==> src/rtl/gobou_ctrl_core_pkg.sv <==
// gobou_ctrl_core_pkg
// Shared definitions for the GOBOU layer controller:
//   - default widths (IWIDTH / IMGSIZE / NETSIZE)
//   - FSM state enum
//   - ctrl_reg_t: registered start/valid/stop triple driven onto ctrl_bus
//   - saturating 32-bit increment helper for the busy-cycle counter
package gobou_ctrl_core_pkg;

    localparam int IWIDTH_DEF  = 10;
    localparam int IMGSIZE_DEF = 12;
    localparam int NETSIZE_DEF = 14;

    typedef enum logic [1:0] {
        S_IDLE  = 2'd0,
        S_CALC  = 2'd1,
        S_DRAIN = 2'd2
    } state_t;

    typedef struct packed {
        logic start;
        logic valid;
        logic stop;
    } ctrl_reg_t;

    // Increment that sticks at all-ones instead of wrapping.
    function automatic logic [31:0] sat_inc32(input logic [31:0] v);
        if (v == 32'hFFFF_FFFF) begin
            return v;
        end else begin
            return v + 32'd1;
        end
    endfunction

endpackage

==> src/rtl/gobou_ctrl_core_if.sv <==
// ctrl_bus
// Start/valid/stop sideband that travels alongside the data stream
// through the bias/ReLU pipeline.
//   master: drives start, valid, stop
//   slave : receives start, valid, stop
interface ctrl_bus;
    logic start;
    logic valid;
    logic stop;

    modport master (output start, output valid, output stop);
    modport slave  (input  start, input  valid, input  stop);
endinterface

==> src/rtl/gobou_ctrl_core_loop.sv <==
// gobou_ctrl_loop
// Nested i (inner, 0..N-1) / o (outer, 0..M-1) element counter.
// Ports:
//   clk, xrst      : clock, synchronous active-low reset
//   clr_i          : load both counters with 0 (new layer)
//   step_i         : advance one element, i wraps into o, o wraps to 0
//   n_i, m_i       : sizes in force this cycle (for current last flags)
//   n_nxt_i,m_nxt_i: sizes in force next cycle (for next-value flags)
//   i_nxt_o,o_nxt_o: counter values after this edge
//   last_i_o/last_o_o         : current i==N-1 / o==M-1
//   last_i_nxt_o/last_o_nxt_o : same flags evaluated on the next values
// The next-value outputs let the parent register its outputs in the same
// cycle the counters update, so outputs stay aligned with the counters.
module gobou_ctrl_loop #(
    parameter int W = 10
) (
    input  logic         clk,
    input  logic         xrst,
    input  logic         clr_i,
    input  logic         step_i,
    input  logic [W-1:0] n_i,
    input  logic [W-1:0] m_i,
    input  logic [W-1:0] n_nxt_i,
    input  logic [W-1:0] m_nxt_i,
    output logic [W-1:0] i_nxt_o,
    output logic [W-1:0] o_nxt_o,
    output logic         last_i_o,
    output logic         last_o_o,
    output logic         last_i_nxt_o,
    output logic         last_o_nxt_o
);

    logic [W-1:0] i_q;
    logic [W-1:0] o_q;
    logic [W-1:0] i_d;
    logic [W-1:0] o_d;

    assign last_i_o     = (i_q == (n_i - W'(1'b1)));
    assign last_o_o     = (o_q == (m_i - W'(1'b1)));
    assign last_i_nxt_o = (i_d == (n_nxt_i - W'(1'b1)));
    assign last_o_nxt_o = (o_d == (m_nxt_i - W'(1'b1)));
    assign i_nxt_o      = i_d;
    assign o_nxt_o      = o_d;

    // Next counter values: clear, step with wrap, or hold.
    always_comb begin
        i_d = i_q;
        o_d = o_q;
        if (clr_i) begin
            i_d = '0;
            o_d = '0;
        end else if (step_i) begin
            if (last_i_o) begin
                i_d = '0;
                if (last_o_o) begin
                    o_d = '0;
                end else begin
                    o_d = o_q + W'(1'b1);
                end
            end else begin
                i_d = i_q + W'(1'b1);
                o_d = o_q;
            end
        end else begin
            i_d = i_q;
            o_d = o_q;
        end
    end

    // Counter registers.
    always_ff @(posedge clk) begin
        if (!xrst) begin
            i_q <= '0;
            o_q <= '0;
        end else begin
            i_q <= i_d;
            o_q <= o_d;
        end
    end

endmodule

==> src/rtl/gobou_ctrl_core.sv <==
// gobou_ctrl_core
// Layer sequencer for a fully-connected layer: walks N inputs x M neurons,
// addressing the input buffer and weight memory, driving the accumulator
// and the start/valid/stop sideband, then waits for the pipeline tail.
// Optional feature macro: GOBOU_PERF_EN (busy-cycle counter).
// Ports:
//   clk, xrst            : clock, synchronous active-low reset
//   req                  : layer start request (accepted only in idle, sizes != 0)
//   in_size, out_size    : N and M
//   net_offset           : first weight address
//   ack                  : 1 while idle
//   mem_in_addr          : input element index i
//   mem_net_addr         : net_offset + o*N + i (mod 2^NETSIZE)
//   acc_clr, acc_en      : accumulator clear (i==0) / enable
//   out_ctrl             : start/valid/stop towards bias/ReLU pipeline
//   done_ctrl            : start/valid/stop back from the pipeline tail
//   out_we, out_addr     : output buffer write strobe / address
//   busy_cycles          : cycles spent in S_CALC or S_DRAIN (0 without macro)
// All outputs are registers loaded from next-state values.
module gobou_ctrl_core
    import gobou_ctrl_core_pkg::*;
#(
    parameter int IWIDTH  = IWIDTH_DEF,
    parameter int IMGSIZE = IMGSIZE_DEF,
    parameter int NETSIZE = NETSIZE_DEF
) (
    input  logic               clk,
    input  logic               xrst,
    input  logic               req,
    input  logic [IWIDTH-1:0]  in_size,
    input  logic [IWIDTH-1:0]  out_size,
    input  logic [NETSIZE-1:0] net_offset,
    output logic               ack,
    output logic [IMGSIZE-1:0] mem_in_addr,
    output logic [NETSIZE-1:0] mem_net_addr,
    output logic               acc_clr,
    output logic               acc_en,
    ctrl_bus.master            out_ctrl,
    ctrl_bus.slave             done_ctrl,
    output logic               out_we,
    output logic [IMGSIZE-1:0] out_addr,
    output logic [31:0]        busy_cycles
);

    state_t             state_q;
    state_t             state_d;
    logic               accept_s;
    logic               step_s;

    logic [IWIDTH-1:0]  n_q;
    logic [IWIDTH-1:0]  n_d;
    logic [IWIDTH-1:0]  m_q;
    logic [IWIDTH-1:0]  m_d;
    logic [NETSIZE-1:0] netptr_q;
    logic [NETSIZE-1:0] netptr_d;

    logic [IWIDTH-1:0]  i_nxt_s;
    logic [IWIDTH-1:0]  o_nxt_s;
    logic               last_i_s;
    logic               last_o_s;
    logic               last_i_nxt_s;
    logic               last_o_nxt_s;

    logic               ack_q;
    logic               ack_d;
    logic [IMGSIZE-1:0] mem_in_addr_q;
    logic [IMGSIZE-1:0] mem_in_addr_d;
    logic [NETSIZE-1:0] mem_net_addr_q;
    logic [NETSIZE-1:0] mem_net_addr_d;
    logic               acc_clr_q;
    logic               acc_clr_d;
    logic               acc_en_q;
    logic               acc_en_d;
    ctrl_reg_t          ctrl_q;
    ctrl_reg_t          ctrl_d;
    logic               out_we_q;
    logic [IMGSIZE-1:0] out_addr_q;
    logic [IMGSIZE-1:0] out_addr_d;
    logic               calc_nxt_s;

    // The returning start flag carries no information for this block.
    logic               unused_done_start_s;
    assign unused_done_start_s = done_ctrl.start;

    gobou_ctrl_loop #(
        .W (IWIDTH)
    ) u_loop (
        .clk          (clk),
        .xrst         (xrst),
        .clr_i        (accept_s),
        .step_i       (step_s),
        .n_i          (n_q),
        .m_i          (m_q),
        .n_nxt_i      (n_d),
        .m_nxt_i      (m_d),
        .i_nxt_o      (i_nxt_s),
        .o_nxt_o      (o_nxt_s),
        .last_i_o     (last_i_s),
        .last_o_o     (last_o_s),
        .last_i_nxt_o (last_i_nxt_s),
        .last_o_nxt_o (last_o_nxt_s)
    );

    // FSM next state, request acceptance and counter stepping.
    always_comb begin
        state_d  = state_q;
        accept_s = 1'b0;
        step_s   = 1'b0;
        case (state_q)
            S_IDLE: begin
                if (req && (in_size != '0) && (out_size != '0)) begin
                    accept_s = 1'b1;
                    state_d  = S_CALC;
                end else begin
                    state_d  = S_IDLE;
                end
            end
            S_CALC: begin
                step_s = 1'b1;
                // done_ctrl.stop is deliberately not looked at here.
                if (last_i_s && last_o_s) begin
                    state_d = S_DRAIN;
                end else begin
                    state_d = S_CALC;
                end
            end
            S_DRAIN: begin
                if (done_ctrl.stop) begin
                    state_d = S_IDLE;
                end else begin
                    state_d = S_DRAIN;
                end
            end
            default: begin
                state_d = S_IDLE;
            end
        endcase
    end

    // Latched layer parameters, weight pointer and output-side next values.
    always_comb begin
        n_d        = n_q;
        m_d        = m_q;
        netptr_d   = netptr_q;
        out_addr_d = out_addr_q;
        if (accept_s) begin
            n_d        = in_size;
            m_d        = out_size;
            netptr_d   = net_offset;
            out_addr_d = '0;
        end else begin
            n_d = n_q;
            m_d = m_q;
            // Weight address is o*N+i, which advances by exactly one per element.
            if (state_q == S_CALC) begin
                netptr_d = netptr_q + NETSIZE'(1'b1);
            end else begin
                netptr_d = netptr_q;
            end
            if (out_we_q) begin
                out_addr_d = out_addr_q + IMGSIZE'(1'b1);
            end else begin
                out_addr_d = out_addr_q;
            end
        end

        calc_nxt_s = (state_d == S_CALC);
        ack_d      = (state_d == S_IDLE);
        if (calc_nxt_s) begin
            mem_in_addr_d  = IMGSIZE'(i_nxt_s);
            mem_net_addr_d = netptr_d;
            acc_en_d       = 1'b1;
            acc_clr_d      = (i_nxt_s == '0);
            ctrl_d.start   = (i_nxt_s == '0) && (o_nxt_s == '0);
            ctrl_d.valid   = last_i_nxt_s;
            ctrl_d.stop    = last_i_nxt_s && last_o_nxt_s;
        end else begin
            mem_in_addr_d  = '0;
            mem_net_addr_d = '0;
            acc_en_d       = 1'b0;
            acc_clr_d      = 1'b0;
            ctrl_d         = '0;
        end
    end

    // State, latched parameters and registered outputs.
    always_ff @(posedge clk) begin
        if (!xrst) begin
            state_q        <= S_IDLE;
            n_q            <= '0;
            m_q            <= '0;
            netptr_q       <= '0;
            ack_q          <= 1'b1;
            mem_in_addr_q  <= '0;
            mem_net_addr_q <= '0;
            acc_clr_q      <= 1'b0;
            acc_en_q       <= 1'b0;
            ctrl_q         <= '0;
            out_we_q       <= 1'b0;
            out_addr_q     <= '0;
        end else begin
            state_q        <= state_d;
            n_q            <= n_d;
            m_q            <= m_d;
            netptr_q       <= netptr_d;
            ack_q          <= ack_d;
            mem_in_addr_q  <= mem_in_addr_d;
            mem_net_addr_q <= mem_net_addr_d;
            acc_clr_q      <= acc_clr_d;
            acc_en_q       <= acc_en_d;
            ctrl_q         <= ctrl_d;
            out_we_q       <= done_ctrl.valid;
            out_addr_q     <= out_addr_d;
        end
    end

`ifdef GOBOU_PERF_EN
    logic [31:0] busy_q;
    logic [31:0] busy_d;

    // Busy counter: clear on accept, count while not idle, saturate.
    always_comb begin
        if (accept_s) begin
            busy_d = 32'd0;
        end else if (state_q != S_IDLE) begin
            busy_d = sat_inc32(busy_q);
        end else begin
            busy_d = busy_q;
        end
    end

    // Busy counter register.
    always_ff @(posedge clk) begin
        if (!xrst) begin
            busy_q <= 32'd0;
        end else begin
            busy_q <= busy_d;
        end
    end

    assign busy_cycles = busy_q;
`else
    assign busy_cycles = 32'd0;
`endif

    assign ack            = ack_q;
    assign mem_in_addr    = mem_in_addr_q;
    assign mem_net_addr   = mem_net_addr_q;
    assign acc_clr        = acc_clr_q;
    assign acc_en         = acc_en_q;
    assign out_ctrl.start = ctrl_q.start;
    assign out_ctrl.valid = ctrl_q.valid;
    assign out_ctrl.stop  = ctrl_q.stop;
    assign out_we         = out_we_q;
    assign out_addr       = out_addr_q;

endmodule

==> src/flat_wrapper.sv <==
// flat-port wrapper written by rule: the top's interface ports become plain ports
module gobou_ctrl_core_flat import gobou_ctrl_core_pkg::*;
#(
    parameter int IWIDTH  = IWIDTH_DEF,
    parameter int IMGSIZE = IMGSIZE_DEF,
    parameter int NETSIZE = NETSIZE_DEF
)
  (clk, xrst, req, in_size, out_size, net_offset, ack, mem_in_addr, mem_net_addr, acc_clr, acc_en, out_we, out_addr, busy_cycles, out_ctrl_start, out_ctrl_valid, out_ctrl_stop, done_ctrl_start, done_ctrl_valid, done_ctrl_stop);
  ctrl_bus out_ctrl_i ();
  ctrl_bus done_ctrl_i ();
  input  logic clk;
  input  logic xrst;
  input  logic req;
  input  logic [IWIDTH-1:0] in_size;
  input  logic [IWIDTH-1:0] out_size;
  input  logic [NETSIZE-1:0] net_offset;
  output logic ack;
  output logic [IMGSIZE-1:0] mem_in_addr;
  output logic [NETSIZE-1:0] mem_net_addr;
  output logic acc_clr;
  output logic acc_en;
  output logic out_we;
  output logic [IMGSIZE-1:0] out_addr;
  output logic [31:0] busy_cycles;
  output wire logic [$bits(out_ctrl_i.start)-1:0] out_ctrl_start;
  output wire logic [$bits(out_ctrl_i.valid)-1:0] out_ctrl_valid;
  output wire logic [$bits(out_ctrl_i.stop)-1:0] out_ctrl_stop;
  input wire logic [$bits(done_ctrl_i.start)-1:0] done_ctrl_start;
  input wire logic [$bits(done_ctrl_i.valid)-1:0] done_ctrl_valid;
  input wire logic [$bits(done_ctrl_i.stop)-1:0] done_ctrl_stop;
  assign out_ctrl_start = out_ctrl_i.start;
  assign out_ctrl_valid = out_ctrl_i.valid;
  assign out_ctrl_stop = out_ctrl_i.stop;
  assign done_ctrl_i.start = done_ctrl_start;
  assign done_ctrl_i.valid = done_ctrl_valid;
  assign done_ctrl_i.stop = done_ctrl_stop;
  gobou_ctrl_core #(.IWIDTH(IWIDTH), .IMGSIZE(IMGSIZE), .NETSIZE(NETSIZE)) u_core (.clk(clk), .xrst(xrst), .req(req), .in_size(in_size), .out_size(out_size), .net_offset(net_offset), .ack(ack), .mem_in_addr(mem_in_addr), .mem_net_addr(mem_net_addr), .acc_clr(acc_clr), .acc_en(acc_en), .out_ctrl(out_ctrl_i), .done_ctrl(done_ctrl_i), .out_we(out_we), .out_addr(out_addr), .busy_cycles(busy_cycles));
endmodule
==> config.mk <==
export PLATFORM = asap7
export DESIGN_NAME = gobou_ctrl_core_flat
export DESIGN_NICKNAME = d
export VERILOG_FILES = /design/src/rtl/gobou_ctrl_core_pkg.sv /design/src/rtl/gobou_ctrl_core_if.sv /design/src/rtl/gobou_ctrl_core_loop.sv /design/src/rtl/gobou_ctrl_core.sv /design/src/flat_wrapper.sv
export SDC_FILE = /design/constraint.sdc
export NUM_CORES = 1
export LEC_CHECK = 0
export BUFFER_PORTS_ARGS = -buffer_cell BUFx2_ASAP7_75t_R
export CELL_PAD_IN_SITES_DETAIL_PLACEMENT = 0
export CELL_PAD_IN_SITES_GLOBAL_PLACEMENT = 1
export CORE_AREA = 1 1 15 15.2
export CORNER = BC
export DETAILED_ROUTE_END_ITERATION = 16
export DIE_AREA = 0 0 16 16.2
export GPL_TIMING_DRIVEN = 0
export PLACE_DENSITY = 0.95
export SETUP_SLACK_MARGIN = 2.0
export SLEW_MARGIN = 20
export SYNTH_ARGS = -nofsm -noshare
export SYNTH_HDL_FRONTEND = slang
export SYNTH_SLANG_ARGS = --single-unit
export TNS_END_PERCENT = 100
==> constraint.sdc <==
# times in ps, capacitances in fF
create_clock -name clk -period 480 [get_ports clk]
set_input_delay 24 -clock clk [delete_from_list [all_inputs] [get_ports clk]]
set_output_delay 24 -clock clk [all_outputs]
set_load 0.5 [all_outputs]
# Word-level counts from Yosys, hierarchy flattened
# Cells that the tools add are included.
# Widths: inputs -> output; s select.
# op_classes
n_bitwise,1
eq_ne,7
reduce_logical,13
n_addsub,8
n_mux,19
# op_table
operator,n
$mux 10,9
$eq 10x10->1,4
$sub 10x1->10 const B,4
$mux 14,2
$add 10x1->10 const B,2
$logic_not 10->1,2
$reduce_bool 10->1,2
$add 14x1->14 const B,1
$add 12x1->12 const B,1
$pmux 2 s3,1
$logic_and 1x1->1,5
$mux 1,5
$eq 2x1->1 const B,2
$logic_not 2->1,2
$mux 2,2
$eq 2x2->1 const B,1
$reduce_and 2->1,1
$reduce_or 2->1,1
$not 1->1,1
# word_totals
reg_bits,101
inputBits,40
output_inout_bits,77

# Logic depth before layout (Yosys ltp)
# Gate-level depths: netlist (run 1).
# logic_depth
depth_word,9
depth_mapped,13
ltp_nobuf,10

# Hierarchy
# A second synthesis (run 1) with hierarchy kept.
# unflattened
hier_cells,824
area_unflattened_um2,99.071
# by_module_without_submodules
module,area_each_um2,seq_area_each_um2,instances,cells_each
gobou_ctrl_core,53.246,22.745,1,432
gobou_ctrl_loop,45.825,5.832,1,392

# Least setup slack after synthesis (run 1)
# OpenSTA, ideal clock, no wires.
# synth_timing
path_type,register to register
startpoint,register u_core.m_q[1]
endpoint,register u_core.ctrl_q (netlist bit u_core.out_ctrl.stop)
path_slack_ps,139.7
required_time_ps,464.6
arrival_ps,324.9
period_less_slack_ps,340.3
stages_incl_launch_ff,14
cell_sequence,DFFHQNx1 -> BUFx6f -> AND5x1 -> AND3x1 -> XNOR2x2 -> AO21x1 -> OR3x1 -> BUFx3 -> OA21x2 -> BUFx3 -> NAND3x1 -> XNOR2x2 -> AND4x1 -> AND5x2
# synth_between
elab_chain_cells,8
# synth_lines
element,line_no,rtl
"start, declared",gobou_ctrl_core.sv:52,logic [IWIDTH-1:0] m_q;
"start signal, assigned",gobou_ctrl_core.sv:204,m_q <= m_d;
$sub 10x1->10,gobou_ctrl_core_loop.sv:39,assign last_o_o = (o_q == (m_i - W'(1'b1)));
$eq 10x10->1,gobou_ctrl_core_loop.sv:39,
$mux 10,gobou_ctrl_core_loop.sv:55,if (last_o_o) begin
$mux 10,gobou_ctrl_core_loop.sv:53,if (last_i_o) begin
$mux 10,gobou_ctrl_core_loop.sv:52,end else if (step_i) begin
$mux 10,gobou_ctrl_core_loop.sv:49,if (clr_i) begin
$eq 10x10->1,gobou_ctrl_core_loop.sv:41,assign last_o_nxt_o = (o_d == (m_nxt_i - W'(1'b1)));
$logic_and 1x1->1,gobou_ctrl_core.sv:176,ctrl_d.stop = last_i_nxt_s && last_o_nxt_s;
"end signal, assigned",gobou_ctrl_core.sv:211,ctrl_q <= ctrl_d;
"end, declared",gobou_ctrl_core.sv:74,ctrl_reg_t ctrl_q;
# Several ways; a longest one is shown, not always the timed one.
# A chain may end at the register's enable or synchronous reset.

# Worst setup path in the final report (run 1)
# layout_timing
startpoint,register u_core.state_q[1]
endpoint,register u_core.mem_net_addr_q[12] (netlist: u_core.mem_net_addr[12])
# layout_between
elab_chain_cells,4
# layout_lines
element,line_no,rtl
"start, declared",gobou_ctrl_core.sv:45,state_t state_q;
"start signal, assigned",gobou_ctrl_core.sv:202,state_q <= state_d;
"$eq 2x2->1, or another cell as far along",gobou_ctrl_core.sv:109,case (state_q)
$pmux 2 s3,gobou_ctrl_core.sv:109,
$eq 2x1->1,gobou_ctrl_core.sv:167,calc_nxt_s = (state_d == S_CALC);
$reduce_and 2->1 (no source line),n/a,
"end signal, assigned",gobou_ctrl_core.sv:208,mem_net_addr_q <= mem_net_addr_d;
"end, declared",gobou_ctrl_core.sv:68,logic [NETSIZE-1:0] mem_net_addr_q;
# Several ways; a longest one is shown, not always the timed one.

==> flow_summary.yaml, run 1 <==
layout:
  diodes: 0
  utilization: 0.5486
  final_common_cell: "BUFx2"
  syn_to_final_growth_pct: 14.41
  fillCellCount: 1053
  multi_input_area_um2: 56.60
  final_cell_mix: "155 x BUFx2, 98 x DFFHQNx1, 77 x INVx1"
  drive_above_1_share: 0.4035
  fin_nets: 953
  seq_area_um2: 28.58
placed_design:
  port_buffers: 80
  dp_slack_ps: 107.5
  finalWeightedCongestion: 0.5804
  dp_hpwl_um: 1562
routing:
  wl_um: 1999
  viasPerCell: 6.834
  drt-m2-wl_um: 833
  firstDrtPassIters: 4
  highest_layer: "M5"
  drt-initial-drc-count: 114
  detail-route-antenna-nets: 0
  wl_per_cell_um: 1.958
  wl_m3_um: 874
  remaining_drc_errors: 0
  dr_wl_m4_um: 216
  vias: 6978
logic_synthesis:
  synth-async-reset-ratio: 0
  ys_types: 38
  avgSynthCellArea_um2: 0.1215
  synthAdderAreaFrac: 0
  synth_comb_area_leader: "simple AND/OR/NAND/NOR gates"
  yosysWarnings: 1
  synth_seq_cells: 98
  ys.flop_type: "DFFHQNx1"
  syn_inst: 772
  synth_seq_area_share: 0.3047
  synth_compound_area_frac: 0.1634
  yosys.area_share.simple: 0.3272
  synth_area_um2: 93.79
  synth_xor_area_frac: 0.1129
die:
  pin_count: 117
  core_um2: 195.6
  die_w_um: 16
  num_rows: 52
  dieArea_um2: 259.2
  start_util: 0.4795
  die_y_um: 16.20
run:
  cap_violations: 0
hold_path:
  hold_class: "input pin to flop"
clocking:
  cts_buffer_depth: 2
  cts.clk_slew.worst_paths_ps: 21
  cts-root-buf: "BUFx4"
  h-tree-depth: 3
  cts_tree: "done"
  cts_setup_buffers: 0
  cts.sinks: 98
  cts_resized: 0
  clk_latency_ps: 51
  cts_made_buffers: 9
setup_path:
  crit_type: "flop to flop"
  slowest_stage: "DFFHQNx1"
  path_common_cell: "BUFx2"
  end_kind: "flop"
  crit_path_max_incr_delay_ps: 51
  cp_cell_sequence: "AND3x1, OA31x2, NAND2x1, BUFx2, BUFx2, BUFx2, BUFx2, NAND2x1, BUFx2, AND3x1"
  cp_data_arrival_time_ps: 420
  cp-start-kind: "flop"
  path_max_fanout: 10
  required_ps: 523
sta:
  relSlewSlack: 0.8014
  setup-violations-final: 0
  fin_setup_tns_ps: 0
  max_freq_mhz: 2654
  period_share: 0.7849
  worst_pin_slew_ps: 63.54
  period_needed_ps: 376.8
  holdWs_ps: 3.084
  slew_violations: 0
  worst_slack_ps: 103.2
  hold_violations: 0
  final.setup_skew_ps: 4.200
  rsz0062_at_grt: "false"
grt:
  grt_pass1_wl_um: 3129
  groute.usage.overall: 0.09311
  gr-total-overflow: 0
  grt_pass1_vias: 6321
  grt_max_degree: 16
pwr:
  power_leakage_nw: 70.78
  cellPowerDensity_mw_per_mm2: 7031
  peakVddDrop_v: 0.002318
outcome:
  status: "complete, no violations"
## metrics by stage
| step | cells | instance area (um2) | power [mW] |
|---|---|---|---|
| 3_5_place_dp | 989 | 104.1 | 0.5579 |
| 3_3_place_gp | 989 | 104.1 | 0.5562 |
| 4_1_cts | 1019 | 107.2 | 0.7537 |
| 6_report | 1021 | 107.3 | 0.7545 |
| 2_1_floorplan | 805 | 95.24 | 0.5261 |
| 5_1_grt | 1021 | 107.3 | 0.7742 |
## synthesized netlist by cell type (2+ instances only)
cell | n | share of area
DFFHQNx1 | 98 | 0.30
INVx1 | 77 | 0.036
AND2x2 | 70 | 0.065
AND3x1 | 61 | 0.057
BUFx2 | 57 | 0.044
AO21x1 | 54 | 0.050
NOR2x1 | 44 | 0.041
NAND2x1 | 43 | 0.040
OR3x1 | 40 | 0.037
XNOR2x2 | 39 | 0.067
XOR2x2 | 27 | 0.046
OAI21x1 | 17 | 0.021
AND4x1 | 16 | 0.017
OA21x2 | 16 | 0.017
OR4x1 | 14 | 0.015
OR2x2 | 13 | 0.012
AOI21x1 | 12 | 0.015
OA211x2 | 12 | 0.015
BUFx3 | 8 | 0.0075
NAND3x1 | 7 | 0.012
AOI22x1 | 6 | 0.0093
OR5x1 | 6 | 0.0075
AND5x2 | 4 | 0.012
AO221x1 | 4 | 0.0062
AO211x2 | 3 | 0.0075
AO22x1 | 3 | 0.0042
AO32x1 | 3 | 0.0037
AOI211x1 | 3 | 0.0056
NOR3x1 | 3 | 0.0051
AND5x1 | 2 | 0.0025
BUFx6f | 2 | 0.0031
OA31x2 | 2 | 0.0047
## layout make-up
type / count / area share
sequential: 98 / 0.2663
buffer: 67 / 0.04796
multi-input combinational: 528 / 0.5274
timing repair buffer: 97 / 0.06590
tap: 104 / 0.02826
clock inverter: 2 / 0.001766
inverter: 78 / 0.03193
tie: 34 / 0.01386
clock buffer: 13 / 0.01658
## worst max-delay path, delay by kind of cell (launching register included)
family | cells | cell delay, ps
and+or+nand+nor | 4 | 112
DFF | 1 | 51
buffers and inverters | 5 | 159
AOI/OAI and AO/OA | 1 | 35
## cell families after synthesis
kind of cell	Yosys count
xor+xnor	66
compound gates	137
buf+inv	145
simple gates	325
other cells	1
flops	98
## worst paths after layout
check / start / end / slack (ps) / cells after the start
worst max-delay path: u_core.state_q[1] / u_core.mem_net_addr[12] / 103 / 10
worst max register to register: u_core.state_q[1] / u_core.mem_net_addr[12] / 103 / 10
worst min register to register: u_core.out_addr[3] / u_core.out_addr[3] / 48 / 2
worst min-delay path: out_size[6] / u_core.m_q[6] / 3 / 4
## power by group
group          switching (mW)  leakage (nW)  internal [mW]  total, mW
registers              0.0120          16.0          0.321      0.333
logic                   0.101          53.1          0.116      0.217
clock network           0.107          1.65         0.0973      0.204
## registers in the layout, summed over array words and instances (netlist names)
register               cells
u_core.out_ctrl.valid      1
u_core.u_loop.i_q         10
u_core.out_ctrl.start      1
u_core.u_loop.o_q         10
u_core.out_we              1
u_core.n_q                10
u_core.mem_net_addr       14
u_core.acc_clr             1
u_core.state_q             2
u_core.out_addr           12
u_core.m_q                10
u_core.ack                 1
u_core.out_ctrl.stop       1
u_core.netptr_q           14
u_core.mem_in_addr        10
## routing by layer
layer  global-route usage  vias to the layer above
M7                      0                        -
M6                      0                        0
M5                0.03111                        0
M4                0.02181                       69
M3                 0.1687                      461
M2                 0.2342                     3634
M1                      -                     2814
## what timing repair did
action                                  CTS  global route
hold buffers                             15             2
hold endpoints to repair                 17             2
endpoints found under the setup margin    0             0
Note: power is estimated with default switching activity, not from simulation.
==> run 2, diff against run 1 <==
--- a/config.mk
+++ b/config.mk
@@ -8,12 +8,12 @@
 export BUFFER_PORTS_ARGS = -buffer_cell BUFx2_ASAP7_75t_R
 export CELL_PAD_IN_SITES_DETAIL_PLACEMENT = 0
 export CELL_PAD_IN_SITES_GLOBAL_PLACEMENT = 1
-export CORE_AREA = 1 1 15 15.2
+export CORE_AREA = 1 1 16.3 16.5
 export CORNER = BC
 export DETAILED_ROUTE_END_ITERATION = 16
-export DIE_AREA = 0 0 16 16.2
+export DIE_AREA = 0 0 17.3 17.5
 export GPL_TIMING_DRIVEN = 0
-export PLACE_DENSITY = 0.95
+export PLACE_DENSITY = 0.86
 export SETUP_SLACK_MARGIN = 2.0
 export SLEW_MARGIN = 20
 export SYNTH_ARGS = -nofsm -noshare
==> constraint.sdc (replaced) <==
# times in ps, capacitances in fF
create_clock -name clk -period 310 [get_ports clk]
set_input_delay 15.5 -clock clk [delete_from_list [all_inputs] [get_ports clk]]
set_output_delay 15.5 -clock clk [all_outputs]
set_load 0.5 [all_outputs]
==> run 2 against run 1 <==
The run now ends with setup timing unresolved. Clock power up 40%. Total power up 56%. Count of clock-buffer cells in the layout down 1. Via count up 4.5%. Setup slack worse by 130 ps. Largest cell class unchanged.
==> flow_summary.yaml, run 2 (synthesis results as in run 1) <==
setup_path:
  crit_type: "flop to flop"
  worstReg2RegStart: "u_core.n_q[0]"
  crit_path_max_incr_delay_ps: 50
  crit_start: "u_core.n_q[0]"
  slowest_stage: "DFFHQNx2"
  cp_cell_sequence: "AND5x2, AND4x1, OR2x2, AOI211x1, BUFx6f, AOI21x1, BUFx3, AND2x4, XOR2x2, OA211x2, AND4x2, AND5x2"
  cp-start-kind: "flop"
  rr_worst_depth: 12
  required_ps: 351
  end_kind: "flop"
  r2r_setup_slack_ps: -29
  path_max_fanout: 8
  cp_data_arrival_time_ps: 379
  crit_end: "u_core.out_ctrl.stop"
  path_common_cell: "AND5x2"
  reg2reg_to: "u_core.out_ctrl.stop"
routing:
  wl_um: 2119
  remaining_drc_errors: 0
  viasPerCell: 6.665
  wl_per_cell_um: 1.937
  firstDrtPassIters: 3
  drt-initial-drc-count: 120
  detail-route-antenna-nets: 0
  vias: 7292
die:
  die_w_um: 17.30
  core_um2: 234.4
  pin_count: 117
  dieArea_um2: 302.8
  num_rows: 57
  die_y_um: 17.50
  start_util: 0.4002
sta:
  rsz0062_at_grt: "true"
  worst_pin_slew_ps: 64.66
  fin_setup_tns_ps: -68.93
  final.setup_skew_ps: 4.204
  relSlewSlack: 0.7979
  slew_violations: 0
  worst_slack_ps: -28.71
  period_needed_ps: 338.7
  period_share: 1.093
  max_freq_mhz: 2952
  hold_violations: 0
  setup-violations-final: 4
grt:
  grt_pass1_wl_um: 3227
  grt_pass1_vias: 6448
  groute.usage.overall: 0.08392
  grt_max_degree: 17
  gr-total-overflow: 0
placed_design:
  place_area_um2: 105.2
  dp_hpwl_um: 1616
  finalWeightedCongestion: 0.5693
  port_buffers: 80
  dp_cells: 999
clocking:
  cts.clk_slew.worst_paths_ps: 23
  cts-root-buf: "BUFx4"
  cts.sinks: 98
  cts_tree: "done"
  cts_buffer_depth: 2
  clk_latency_ps: 51
  cts_made_buffers: 9
  h-tree-depth: 3
layout:
  final_area_um2: 114.4
  syn_to_final_growth_pct: 22.01
  fin_nets: 1015
  stdcell_count: 1094
  final_common_cell: "BUFx2"
  diodes: 0
  final_cell_mix: "167 x BUFx2, 91 x DFFHQNx1, 77 x INVx1"
  drive_above_1_share: 0.4622
  fillCellCount: 1256
pwr:
  cellPowerDensity_mw_per_mm2: 10290
  power_leakage_nw: 77.98
  total_power_mw: 1.178
  peakVddDrop_v: 0.003343
outcome:
  failed_checks: "setup timing"
  status: "finished, violations left"
hold_path:
  worstHoldStart: "net_offset[8]"
  hold_class: "input pin to flop"
run:
  cap_violations: 0
[run 2: cell types whose count changed in the layout (fill, tap and decap cells not counted), moves of 2 or more]
cell	delta
DFFHQNx1	-7
AND5x1	-2
NAND2x2	+5
NAND2x1	-5
BUFx3	+41
AND5x2	+2
BUFx6f	+8
DFFHQNx2	+7
BUFx2	+12
[run 2: metal layers]
layer	vias up	wire, um	GRT usage
M7	-	0	0
M6	0	0	0
M5	0	57	0.02185
M4	61	223	0.02309
M3	439	942	0.1556
M2	3853	896	0.2101
M1	2939	-	-
[run 2: worst min path at each step]
| stage | end | slack, ps | cells after the start |
|---|---|---|---|
| 5_1_grt | u_core.n_q[2] | 0.2 | 3 |
| 6_report | u_core.mem_net_addr[8] | 1 | 4 |
| 3_5_place_dp | u_core.out_we | 30 | 2 |
| 2_1_floorplan | u_core.out_we | 18 | 1 |
| 3_3_place_gp | u_core.out_we | 30 | 2 |
| 4_1_cts | u_core.n_q[0] | 0.8 | 3 |
[run 2: layout make-up]
| cell class | instances | area (um2) | area share |
|---|---|---|---|
| buffer | 67 | 5.657 | 0.04943 |
| sequential | 98 | 28.68 | 0.2506 |
| timing repair buffer | 159 | 12.35 | 0.1079 |
| tap | 114 | 3.324 | 0.02905 |
| multi-input combinational | 528 | 57.61 | 0.5034 |
| clock buffer | 12 | 1.298 | 0.01134 |
| tie | 34 | 1.487 | 0.01300 |
| inverter | 78 | 3.426 | 0.02994 |
| clock inverter | 4 | 0.6124 | 0.005351 |
[run 2: power by group]
part / switching (mW) / total (mW) / internal [mW]
sequential: 0.0165 / 0.514 / 0.497
combinational: 0.169 / 0.378 / 0.209
clock: 0.176 / 0.286 / 0.110
total: 0.361 / 1.18 / 0.817
[run 2: critical path, delay by kind of cell (launching register included)]
kind	cells	cell delay [ps]
compound gates	3	61
xor+xnor	1	24
buf+inv	2	41
flops	1	50
simple gates	6	149
[run 2: stage by stage]
stage	worst slack, ps	util	hold slack, ps
final	-28.71	0.4883	1.100
after global routing	-32.51	0.4883	0.2036
after CTS	-25.29	0.4843	0.7806
after detailed placement	-63.22	0.4490	30.21
after global placement	-63.08	0.4490	30.29
after floorplan	-14.23	-	17.65
[run 2: timing repair]
item | in CTS | in global routing
endpoints found under the setup margin | 43 | 15
endpoints found under the hold margin | 37 | 1
resized for setup | 17 | 6
setup buffers | 32 | 8
pin swaps | 16 | 8
hold buffers | 38 | 1
==> run 3, diff against run 2 <==
--- a/config.mk
+++ b/config.mk
@@ -10,6 +10,7 @@
 export CELL_PAD_IN_SITES_GLOBAL_PLACEMENT = 1
 export CORE_AREA = 1 1 16.3 16.5
 export CORNER = BC
+export CTS_BUF_LIST = BUFx16f_ASAP7_75t_R
 export DETAILED_ROUTE_END_ITERATION = 16
 export DIE_AREA = 0 0 17.3 17.5
 export GPL_TIMING_DRIVEN = 0
==> run 3 against run 2 <==
The run still ends with setup timing unresolved. Final area is 1.3% lower. Clock skew increased by 2.7 ps. Critical path depth decreased by 1. Via count fell by 2.0%. Non-clock buffer count shrank 40. Sequential power up 1%. Combinational power is 4% lower. First-iteration DRC count is 6.7% higher. Sequential share of layout area up 0.34 points. Critical path type unchanged. Critical endpoint unchanged. Largest cell class unchanged.
==> flow_summary.yaml, run 3 (synthesis results as in run 1) <==
die:
  start_util: 0.4002
  dieArea_um2: 302.8
  num_rows: 57
  die_w_um: 17.30
  pin_count: 117
  core_um2: 234.4
  die_y_um: 17.50
clocking:
  cts.sinks: 98
  cts.clk_slew.worst_paths_ps: 10
  clk_latency_ps: 41
  cts_tree: "done"
  cts_made_buffers: 9
  cts-root-buf: "BUFx16f"
  h-tree-depth: 3
  cts_buffer_depth: 2
grt:
  grt_max_degree: 17
  groute.usage.overall: 0.08277
  grt_pass1_wl_um: 3181
  grt_pass1_vias: 6285
  gr-total-overflow: 0
layout:
  diodes: 0
  final_cell_mix: "128 x BUFx2, 91 x DFFHQNx1, 79 x INVx1"
  fin_nets: 975
  drive_above_1_share: 0.4330
  fillCellCount: 1247
  final_common_cell: "BUFx2"
  syn_to_final_growth_pct: 20.39
  utilization: 0.4818
placed_design:
  port_buffers: 80
  dp_hpwl_um: 1616
  dp_slack_ps: -63.22
  finalWeightedCongestion: 0.5693
pwr:
  peakVddDrop_v: 0.005116
  seq_power_share: 0.380
  cellPowerDensity_mw_per_mm2: 12100
  pwr-share-comb: 0.266
  power_leakage_nw: 77.89
  p_sw_frac: 0.2847
  clkPwrFrac: 0.354
  p_sw_mw: 0.3890
  p_int_mw: 0.9773
routing:
  drt-initial-drc-count: 128
  viasPerCell: 6.778
  vias: 7144
  wl_um: 2095
  wl_per_cell_um: 1.988
  firstDrtPassIters: 4
  remaining_drc_errors: 0
  detail-route-antenna-nets: 0
setup_path:
  crit_type: "flop to flop"
  cp_data_arrival_time_ps: 364
  path_max_fanout: 10
  cp-start-kind: "flop"
  r2r_setup_slack_ps: -27
  end_kind: "flop"
  required_ps: 337
sta:
  worst_slack_ps: -26.52
  period_needed_ps: 336.5
  slew_violations: 0
  relSlewSlack: 0.7987
  period_share: 1.086
  worst_pin_slew_ps: 64.43
  final.setup_skew_ps: 6.953
  max_freq_mhz: 2972
  hold_violations: 0
  fin_setup_tns_ps: -57.24
  rsz0062_at_grt: "true"
  setup-violations-final: 3
run:
  cap_violations: 0
outcome:
  failed_checks: "setup timing"
  status: "finished, violations left"
hold_path:
  hold_class: "input pin to flop"
## run 3: cell types whose count changed in the layout (fill, tap and decap cells not counted), sizes merged
cell | before | now
BUF | 238 | 195
INV | 81 | 84
## run 3: layer usage
| metal | global-route usage | vias up | routed length, um |
|---|---|---|---|
| M1 | - | 2859 | - |
| M2 | 0.2075 | 3808 | 878 |
| M3 | 0.1524 | 420 | 930 |
| M4 | 0.02592 | 57 | 232 |
| M5 | 0.01942 | 0 | 54 |
| M6 | 0 | 0 | 0 |
| M7 | 0 | - | 0 |
## run 3: worst paths after layout
path | endpoint | startpoint | depth (start not counted)
hold reg to reg | u_core.out_addr[7] | u_core.out_addr[7] | 2
hold / removal | u_core.netptr_q[0] | xrst | 2
setup reg to reg | u_core.out_ctrl.stop | u_core.state_q[1] | 11
setup / recovery | u_core.out_ctrl.stop | u_core.state_q[1] | 11
## run 3: layout make-up
cell class	count	area, um2	area share
Multi-Input combinational cell	528	57.40	0.5083
Sequential cell	98	28.68	0.2540
Timing Repair Buffer	119	9.331	0.08263
Buffer	67	5.628	0.04984
Inverter	78	3.426	0.03034
Tap cell	114	3.324	0.02944
Clock buffer	9	2.887	0.02556
Tie cell	34	1.487	0.01317
Clock inverter	7	0.7582	0.006714
## run 3: per-stage QoR
step                power [mW]  std cells  hold WS (ps)  cell area [um2]
floorplan               0.8192        805         17.65            96.07
global placement        0.8677        999         30.29            105.2
detailed placement      0.8690        999         30.21            105.2
CTS                      1.364       1048       0.07844            112.2
global route             1.398       1054        0.7646            112.9
finish                   1.366       1054         1.066            112.9
## run 3: power by group through the flow
stage | clock, mW | sequential, mW | combinational [mW]
finish | 0.484 | 0.519 | 0.364
global route | 0.500 | 0.520 | 0.378
CTS | 0.486 | 0.520 | 0.358
detailed placement | 0 | 0.535 | 0.334
global placement | 0 | 0.535 | 0.333
floorplan | 0 | 0.532 | 0.287
## run 3: worst max-delay path: stages (launching register included)
cell and delay (ps):
DFFHQNx1 43, AND3x4 28, OA31x2 31, BUFx3 27, NAND2x1 14, AND4x1 28
AND4x1 30, OA211x2 23, XNOR2x2 26, XNOR2x2 20, AND4x1 22, AND5x2 29
## run 3: repair_timing
| action | 4_1_cts | 5_1_grt |
|---|---|---|
| endpoints found under the setup margin | 43 | 13 |
| gates resized for setup | 14 | 5 |
| setup buffers | 32 | 5 |
| endpoints found under the hold margin | 1 | 1 |
| pin swaps | 13 | 8 |
| hold buffers | 1 | 1 |
